File: config.mk
export PLATFORM = ihp-sg13g2
export DESIGN_NAME = multiplexer_scan_controller
export DESIGN_NICKNAME = d
export VERILOG_FILES = /design/src/rtl/multiplexer_scan_pkg.sv /design/src/rtl/multiplexer_scan_controller_settle_timer.sv /design/src/rtl/multiplexer_scan_controller.sv
export SDC_FILE = /design/constraint.sdc
export NUM_CORES = 1
export LEC_CHECK = 0
export BUFFER_PORTS_ARGS = -buffer_cell sg13g2_buf_2
export CORE_AREA = 18 18 81 84
export CTS_CLUSTER_DIAMETER = 30
export DETAILED_ROUTE_END_ITERATION = 7
export DIE_AREA = 0 0 99 102
export PLACE_DENSITY = 0.59
export SLEW_MARGIN = 15
export SYNTH_ARGS = -nofsm -noshare
export SYNTH_HDL_FRONTEND = slang
export SYNTH_SLANG_ARGS = --single-unit
File: constraint.sdc
create_clock -name clk -period 1.23 [get_ports clk]
set_input_delay 0.123 -clock clk [delete_from_list [all_inputs] [get_ports clk]]
set_output_delay 0.123 -clock clk [all_outputs]
set_load 0.05 [all_outputs]
File: src/rtl/multiplexer_scan_pkg.sv
// Shared types and constants for the 4:1 multiplexer scan controller.
package multiplexer_scan_pkg;

    typedef enum logic [1:0] {
        IDLE   = 2'd0,
        SETTLE = 2'd1,
        DONE   = 2'd2
    } scan_state_t;

    localparam int SCAN_CHANNELS = 4;
    localparam int SEL_W         = 2;
    localparam int SETTLE_W      = 4;

    localparam logic [SEL_W-1:0] LAST_CHANNEL = SEL_W'(SCAN_CHANNELS - 1);

    // Lowest enabled channel at or above lo; MSB of the result flags a hit.
    function automatic logic [SEL_W:0] first_enabled(input logic [SCAN_CHANNELS-1:0] mask,
                                                     input int lo);
        logic [SEL_W:0] r;
        r = '0;
        for (int i = SCAN_CHANNELS - 1; i >= 0; i--) begin
            if (i >= lo && mask[i]) r = {1'b1, SEL_W'(i)};
        end
        return r;
    endfunction

endpackage

File: src/rtl/multiplexer_scan_controller_settle_timer.sv
// Loadable settle down-counter; zero flags that the mux output may be sampled.
module multiplexer_scan_settle_timer
    import multiplexer_scan_pkg::*;
(
    input  logic                clk,
    input  logic                rst,
    input  logic                load,
    input  logic [SETTLE_W-1:0] load_value,
    output logic                zero
);

    logic [SETTLE_W-1:0] count;

    // Load has priority; otherwise count down and park at zero.
    always_ff @(posedge clk or posedge rst) begin
        if (rst)                count <= '0;
        else if (load)          count <= load_value;
        else if (count != '0)   count <= count - 1'b1;
    end

    assign zero = (count == '0);

endmodule

File: src/rtl/multiplexer_scan_controller.sv
// Steps a 4:1 mux through its inputs, samples f after a settle time and
// presents the assembled word with valid/ready.
// Optional feature: define MULTIPLEXER_SCAN_MASK_EN to add channel_mask,
// which skips disabled channels (their result bits read 0).
//
// state  | meaning
// IDLE   | select 00, waiting for start
// SETTLE | holding select on current channel until the timer expires, then sample f
// DONE   | result valid on data_out, select parked at 11, waiting for ready
module multiplexer_scan_controller
    import multiplexer_scan_pkg::*;
#(
    parameter int unsigned SETTLE_CYCLES = 1
) (
    input  logic                     clk,
    input  logic                     rst,
    input  logic                     start,
    input  logic                     f,
    output logic                     s0,
    output logic                     s1,
    output logic [SCAN_CHANNELS-1:0] data_out,
    output logic                     valid,
    input  logic                     ready,
`ifdef MULTIPLEXER_SCAN_MASK_EN
    input  logic [SCAN_CHANNELS-1:0] channel_mask,
`endif
    output logic                     busy
);

    localparam logic [SETTLE_W-1:0] SETTLE_LOAD = SETTLE_W'(SETTLE_CYCLES);

    scan_state_t              state, next_state;
    logic [SEL_W-1:0]         channel;
    logic [SCAN_CHANNELS-1:0] shadow, shadow_cap;
    logic [SCAN_CHANNELS-1:0] start_mask, scan_mask;
    logic [SEL_W:0]           pick;
    logic                     timer_load, timer_zero;

`ifdef MULTIPLEXER_SCAN_MASK_EN
    logic [SCAN_CHANNELS-1:0] mask_q;
    assign start_mask = channel_mask;
    assign scan_mask  = mask_q;

    // Mask is frozen for the whole scan at the start edge.
    always_ff @(posedge clk or posedge rst) begin
        if (rst)                          mask_q <= '0;
        else if (state == IDLE && start)  mask_q <= channel_mask;
    end
`else
    assign start_mask = '1;
    assign scan_mask  = '1;
`endif

    multiplexer_scan_settle_timer u_timer (
        .clk        (clk),
        .rst        (rst),
        .load       (timer_load),
        .load_value (SETTLE_LOAD),
        .zero       (timer_zero)
    );

    // State register.
    always_ff @(posedge clk or posedge rst) begin
        if (rst) state <= IDLE;
        else     state <= next_state;
    end

    // Next-state, timer reload and next-channel selection.
    always_comb begin
        next_state = state;
        timer_load = 1'b0;
        pick       = '0;
        case (state)
            IDLE: begin
                pick = first_enabled(start_mask, 0);
                if (start) begin
                    timer_load = pick[SEL_W];
                    next_state = pick[SEL_W] ? SETTLE : DONE;
                end
            end
            SETTLE: begin
                pick = first_enabled(scan_mask, int'(channel) + 1);
                if (timer_zero) begin
                    timer_load = pick[SEL_W];
                    if (!pick[SEL_W]) next_state = DONE;
                end
            end
            DONE: begin
                if (ready) next_state = IDLE;
            end
            default: next_state = IDLE;
        endcase
    end

    // Shadow word with the current channel's sample merged in.
    always_comb begin
        shadow_cap          = shadow;
        shadow_cap[channel] = f;
    end

    // Channel stepping, shadow capture and result publication.
    always_ff @(posedge clk or posedge rst) begin
        if (rst) begin
            channel  <= '0;
            shadow   <= '0;
            data_out <= '0;
        end else begin
            case (state)
                IDLE: begin
                    if (start) begin
                        shadow  <= '0;
                        channel <= pick[SEL_W] ? pick[SEL_W-1:0] : LAST_CHANNEL;
                        if (!pick[SEL_W]) data_out <= '0;
                    end
                end
                SETTLE: begin
                    if (timer_zero) begin
                        shadow <= shadow_cap;
                        if (pick[SEL_W]) begin
                            channel <= pick[SEL_W-1:0];
                        end else begin
                            channel  <= LAST_CHANNEL;
                            data_out <= shadow_cap;
                        end
                    end
                end
                DONE: begin
                    if (ready) channel <= '0;
                end
                default: ;
            endcase
        end
    end

    assign {s1, s0} = channel;
    assign valid    = (state == DONE);
    assign busy     = (state != IDLE);

endmodule

# Yosys cells after proc, flatten, opt, wreduce, memory -nomap -nowiden
# Cells that the tools add are included.
# W data, S select, Z words.
totals:
  regBits: 16
  output_inout_bits: 8
op_classes:
  add_sub_neg: 2
  n_mux: 33
  magnitude_cmp: 6
  n_eq_ne: 8
  n_reduce_logical: 12
op_table:
  columns: ["op", "n"]
  rows:
  - ["$mux W4", 8]
  - ["$mux W3", 6]
  - ["$mux W2", 8]
  - ["$pmux W4 S2", 2]
  - ["$pmux W2 S3", 2]
  - ["$ne A2 B2 Y1 const B", 5]
  - ["$reduce_and A4 Y1", 2]
  - ["$ge A1 B3 Y1 const A", 2]
  - ["$ge A2 B3 Y1 const A", 2]
  - ["$pmux W3 S2", 1]
  - ["$reduce_bool A2 Y1", 3]
  - ["$reduce_and A5 Y1", 1]
  - ["$bwmux W4", 1]
  - ["$logic_not A4 Y1", 1]
  - ["$reduce_bool A4 Y1", 1]
  - ["$sub A4 B1 Y4 const B", 1]
  - ["$add A2 B1 Y3 const B", 1]
  - ["$lt A2 B3 Y1 const B", 1]
  - ["$mux W1", 3]
  - ["$reduce_and A3 Y1", 1]
  - ["$reduce_bool A3 Y1", 1]
  - ["$demux W1 S2", 1]
  - ["$eq A2 B1 Y1 const B", 1]
  - ["$eq A2 B2 Y1 const B", 1]
  - ["5 further kinds", 5]

# Depth between registers and ports, before layout
depth:
  depth_word: 11
  ltp_mapped: 5

# Hierarchy
# Synthesis repeated with hierarchy kept, for this count alone.
unflattened:
  cells_unflattened: 85
  area_unflattened_um2: 1462.4
by_module_without_submodules:
  columns: ["mod", "cells_per_inst", "area_each_um2", "seq_area_each_um2", "n_inst"]
  rows:
  - ["multiplexer_scan_controller", 64, 1095.9, 538.9, 1]
  - ["multiplexer_scan_settle_timer", 21, 366.5, 196.0, 1]

# Worst setup path after synthesis
# Ideal clock, no wire load.
synth_timing:
  path_kind: "reg-to-reg"
  from: "reg channel[1]"
  to: "reg data_out[0]"
  t_arrival_ns: 0.872
  period_less_slack_ns: 0.995
  path_slack_ns: 0.235
  path_buffers: 0
  setup_ns: 0.123
  t_required_ns: 1.107
  path_stages_with_launch: 5
  cell_sequence: "dfrbpq_1 > nand2_2 > nor3_2 > and2_2 > mux2_1"
synth_between:
  elab_chain_cells: 10
  elab_cells_between_ends: 23
  cone_classes: "add/sub (1); order compare (6); eq/ne (2); mux (12); reduce/logical (2)"
synth_lines:
  columns: ["element", "line_no", "text"]
  rows:
  - ["from (decl)", "multiplexer_scan_controller.sv:33", "logic [SEL_W-1:0] channel;"]
  - ["from (signal assigned)", "multiplexer_scan_controller.sv:112", "channel <= pick[SEL_W] ? pick[SEL_W-1:0] : LAST_CHANNEL;"]
  - ["from (signal assigned)", "multiplexer_scan_controller.sv:120", "channel <= pick[SEL_W-1:0];"]
  - ["$add A2 B1 Y3", "multiplexer_scan_controller.sv:82", "pick = first_enabled(scan_mask, int'(channel) + 1);"]
  - ["$ge A2 B3 Y1", "multiplexer_scan_pkg.sv:22", "if (i >= lo && mask[i]) r = {1'b1, SEL_W'(i)};"]
  - ["$mux W3 (4 in series)", "multiplexer_scan_pkg.sv:22", null]
  - ["$mux W3", "multiplexer_scan_controller.sv:73", "case (state)"]
  - ["$pmux W3 S2", "multiplexer_scan_controller.sv:73", null]
  - ["$ne A2 B2 Y1 (no line)", null, null]
  - ["$reduce_and A5 Y1 (no line)", null, null]
  - ["to (signal assigned)", "multiplexer_scan_controller.sv:123", "data_out <= shadow_cap;"]
  - ["to (decl)", "multiplexer_scan_controller.sv:21", "output logic [SCAN_CHANNELS-1:0] data_out,"]
# Parallel ways exist; a longest one is shown, timed or not. The select of a mux whose other input is x is not followed.
# A chain may end at the register's enable or synchronous reset.

# Worst setup path after layout
layout_timing:
  from: "reg u_timer.count[0]"
  to: "reg data_out[0]"
layout_between:
  elab_chain_cells: 3
layout_lines:
  columns: ["element", "line_no", "text"]
  rows:
  - ["from (decl)", "multiplexer_scan_controller_settle_timer.sv:12", "logic [SETTLE_W-1:0] count;"]
  - ["from (signal assigned)", "multiplexer_scan_controller_settle_timer.sv:17", "else if (load) count <= load_value;"]
  - ["from (signal assigned)", "multiplexer_scan_controller_settle_timer.sv:18", "else if (count != '0) count <= count - 1'b1;"]
  - ["$logic_not A4 Y1", "multiplexer_scan_controller_settle_timer.sv:21", "assign zero = (count == '0);"]
  - ["$ne A2 B2 Y1 (no line)", null, null]
  - ["$reduce_and A5 Y1 (no line)", null, null]
# Every way passes these cells.

==> results.py <==
metrics = {
    "status": {
        "status": "finished clean",
    },
    "critical_path": {
        "cp-end-kind": "register",
        "start_kind": "register",
        "regToRegSetupSlack_ps": 220,
        "critical_path_class": "register to register",
        "arrival_ps": 1070,
        "crit_fanout": 7,
        "r2r_end": "data_out[0]",
        "crit_required_ps": 1290,
        "r2r_start": "u_timer.count[0]",
        "reg2reg_depth": 4,
    },
    "die": {
        "die_y_um": 102,
        "die-width_um": 99,
        "io_pins": 13,
        "n_tap_cell": 0,
        "design.core.area_sq_um": 4010,
        "start_util": 0.3416,
        "dieArea_sq_um": 10100,
        "placementRows": 17,
    },
    "job": {
        "max_cap_viol_count": 0,
    },
    "sta": {
        "max_slew_margin": 0.9141,
        "fin_setup_tns_ps": 0,
        "worst_pin_slew_ps": 215.4,
        "rsz0062_at_grt": "false",
        "max_freq_ghz": 0.9920,
        "fin_skew_ps": 5.615,
        "fin_crit_sh": 0.8195,
        "setup_viol": 0,
        "final_hold_viol_count": 0,
        "holdWs_ps": 114.3,
        "finalCriticalPeriod_ps": 1008,
        "drv_fanout": 0,
        "maxSlewViolCount": 0,
    },
    "final_layout": {
        "nFillCells": 259,
        "seq_area_sq_um": 734.8,
        "layout_common_cells": "18 x buf_2, 15 x dfrbpq_1, 8 x a21oi_1",
        "final_common_cell": "buf_2",
        "stdcell_area_sq_um": 1537,
        "fin_nets": 101,
        "syn_to_final_growth_pct": 12.19,
        "antenna_cells": 0,
        "drive_above_1_share": 0.2316,
        "multiInputGateArea_sq_um": 609.6,
    },
    "cts": {
        "cts.sinks": 15,
        "h-tree-depth": 2,
        "ctsLongestPathBuffers": 2,
        "worstSkewPairLatency_ps": 180,
        "cts_buffers": 5,
        "cts_tree": "built",
        "clk_pin_slew_ps": 50,
        "postCtsHoldBufs": 0,
        "cts_resized": 0,
        "cts_root_buffer": "buf_2",
        "post-cts-setup-buffer-count": 0,
    },
    "synth": {
        "synth_top_cell_area_share": 0.5364,
        "avgSynthCellArea_sq_um": 18.02,
        "synthesis.area_sq_um": 1370,
        "yosysSeqAreaShare": 0.5364,
        "yosysTopAreaCell": "dfrbpq_1",
        "synth_area_leaders": "dfrbpq_1 54%, mux2_1 7.9%, a21oi_1 5.3%",
        "ys_warn_count": 1,
        "ys_ff_latch": 15,
        "synth_fp_nets": 81,
        "ys_types": 23,
        "synth_cells": 76,
    },
    "detailed_routing": {
        "routed_via_density": 6.105,
        "drc": 0,
        "vias": 580,
        "drt-wirelength-per-cell_um": 23.56,
        "wirelength_mm": 2.238,
        "firstDrtPassIters": 2,
        "ant_nets": 0,
        "first_iter_violations": 20,
    },
    "placement": {
        "numPortBuffers": 12,
        "dpl_cell_area_sq_um": 1486,
        "dp_hpwl_mm": 1.753,
        "globalplace.congestion": 0.4526,
    },
    "grt": {
        "grt_pass1_wl_mm": 3.672,
        "globalRoutemetal3Util": 0.05946,
        "grt_pass1_vias": 628,
        "grt-ovfl-total": 0,
        "use_metal2": 0.08369,
        "grt_start_max_net_pins": 9,
        "gr-usage-metal4": 0.0004701,
        "grt.total_usage": 0.03536,
        "grt.busiest_layer": "Metal2",
        "grt_antenna_before_repair": 0,
    },
    "hold_path": {
        "min_to": "u_timer.count[1]",
        "min_from": "start",
        "whs_path_depth": 2,
        "min_path_type": "input port to register",
    },
    "power_and_ir_drop": {
        "p_leak_nw": 159.9,
        "p_per_area_nw_per_um2": 1262,
        "vdd_drop_max_mv": 7.351,
    },
}
-- cell type report --
class,instances,share of cell area
multi-input combinational,57,0.3967
inverter,3,0.01063
timing repair buffer,14,0.08146
sequential,15,0.4782
clock inverter,1,0.003542
clock buffer,5,0.02952
-- how the worst max path moves through the flow --
stage,startpoint,end,slack (ps),cells past startpoint
floorplan,channel[1],data_out[0],230,4
global placement,u_timer.count[0],data_out[1],270,4
detailed placement,u_timer.count[0],data_out[0],240,4
CTS,u_timer.count[0],data_out[0],220,4
global route,u_timer.count[0],data_out[1],140,4
finish,u_timer.count[0],data_out[0],220,4
-- cell families after synthesis --
family	after synthesis	synth area share
buf+inv	4	0.01854
compound gates	15	0.1033
mux	6	0.07947
flops	15	0.5364
simple gates	36	0.2623
-- per-layer routing --
metal | part of all wire | routed length (um)
Metal4 | 0.017 | 38
Metal3 | 0.49 | 1093
Metal5 | 0 | 0
Metal2 | 0.49 | 1106
-- where the power goes --
part	internal [mW]	switching, mW
Clock	0.0826	0.106
Sequential	0.925	0.127
Combinational	0.287	0.413
-- Yosys cell counts --
master and n:
and2_2 1, nor2_1 5, mux2_1 6, nand2_2 1, nor4_2 1, nor3_1 3, nand3b_1 2, buf_2 1
nand2b_1 4, nand2_1 5, or3_1 1, nor2b_1 4, nand3_1 3, nor3_2 1, o21ai_1 5, a22oi_1 1
a21oi_1 8, or4_1 1, a21o_1 1, nand4_1 2, inv_1 3, dfrbpq_1 15, and3_1 2
-- per-stage QoR --
stage	worst slack, ps	util	instances	total power, mW
detailed placement	236.0	0.3706	89	1.768
floorplan	234.6	-	76	1.587
global route	144.7	0.3833	95	2.077
finish	222.0	0.3833	95	1.940
CTS	220.6	0.3833	95	1.957
global placement	269.3	0.3706	89	1.758
-- registers in the layout, indices dropped and copies added, names as in the netlist --
signal / count
u_timer.count: 4
state: 2
data_out: 4
shadow: 3
channel: 2
-- critical path, stage by stage (launching register included) --
cell and delay (ps):
dfrbpq_1 240, or3_1 200, nor3_2 130, and2_2 160
mux2_1 160
Power figures use the tool's default switching activity.
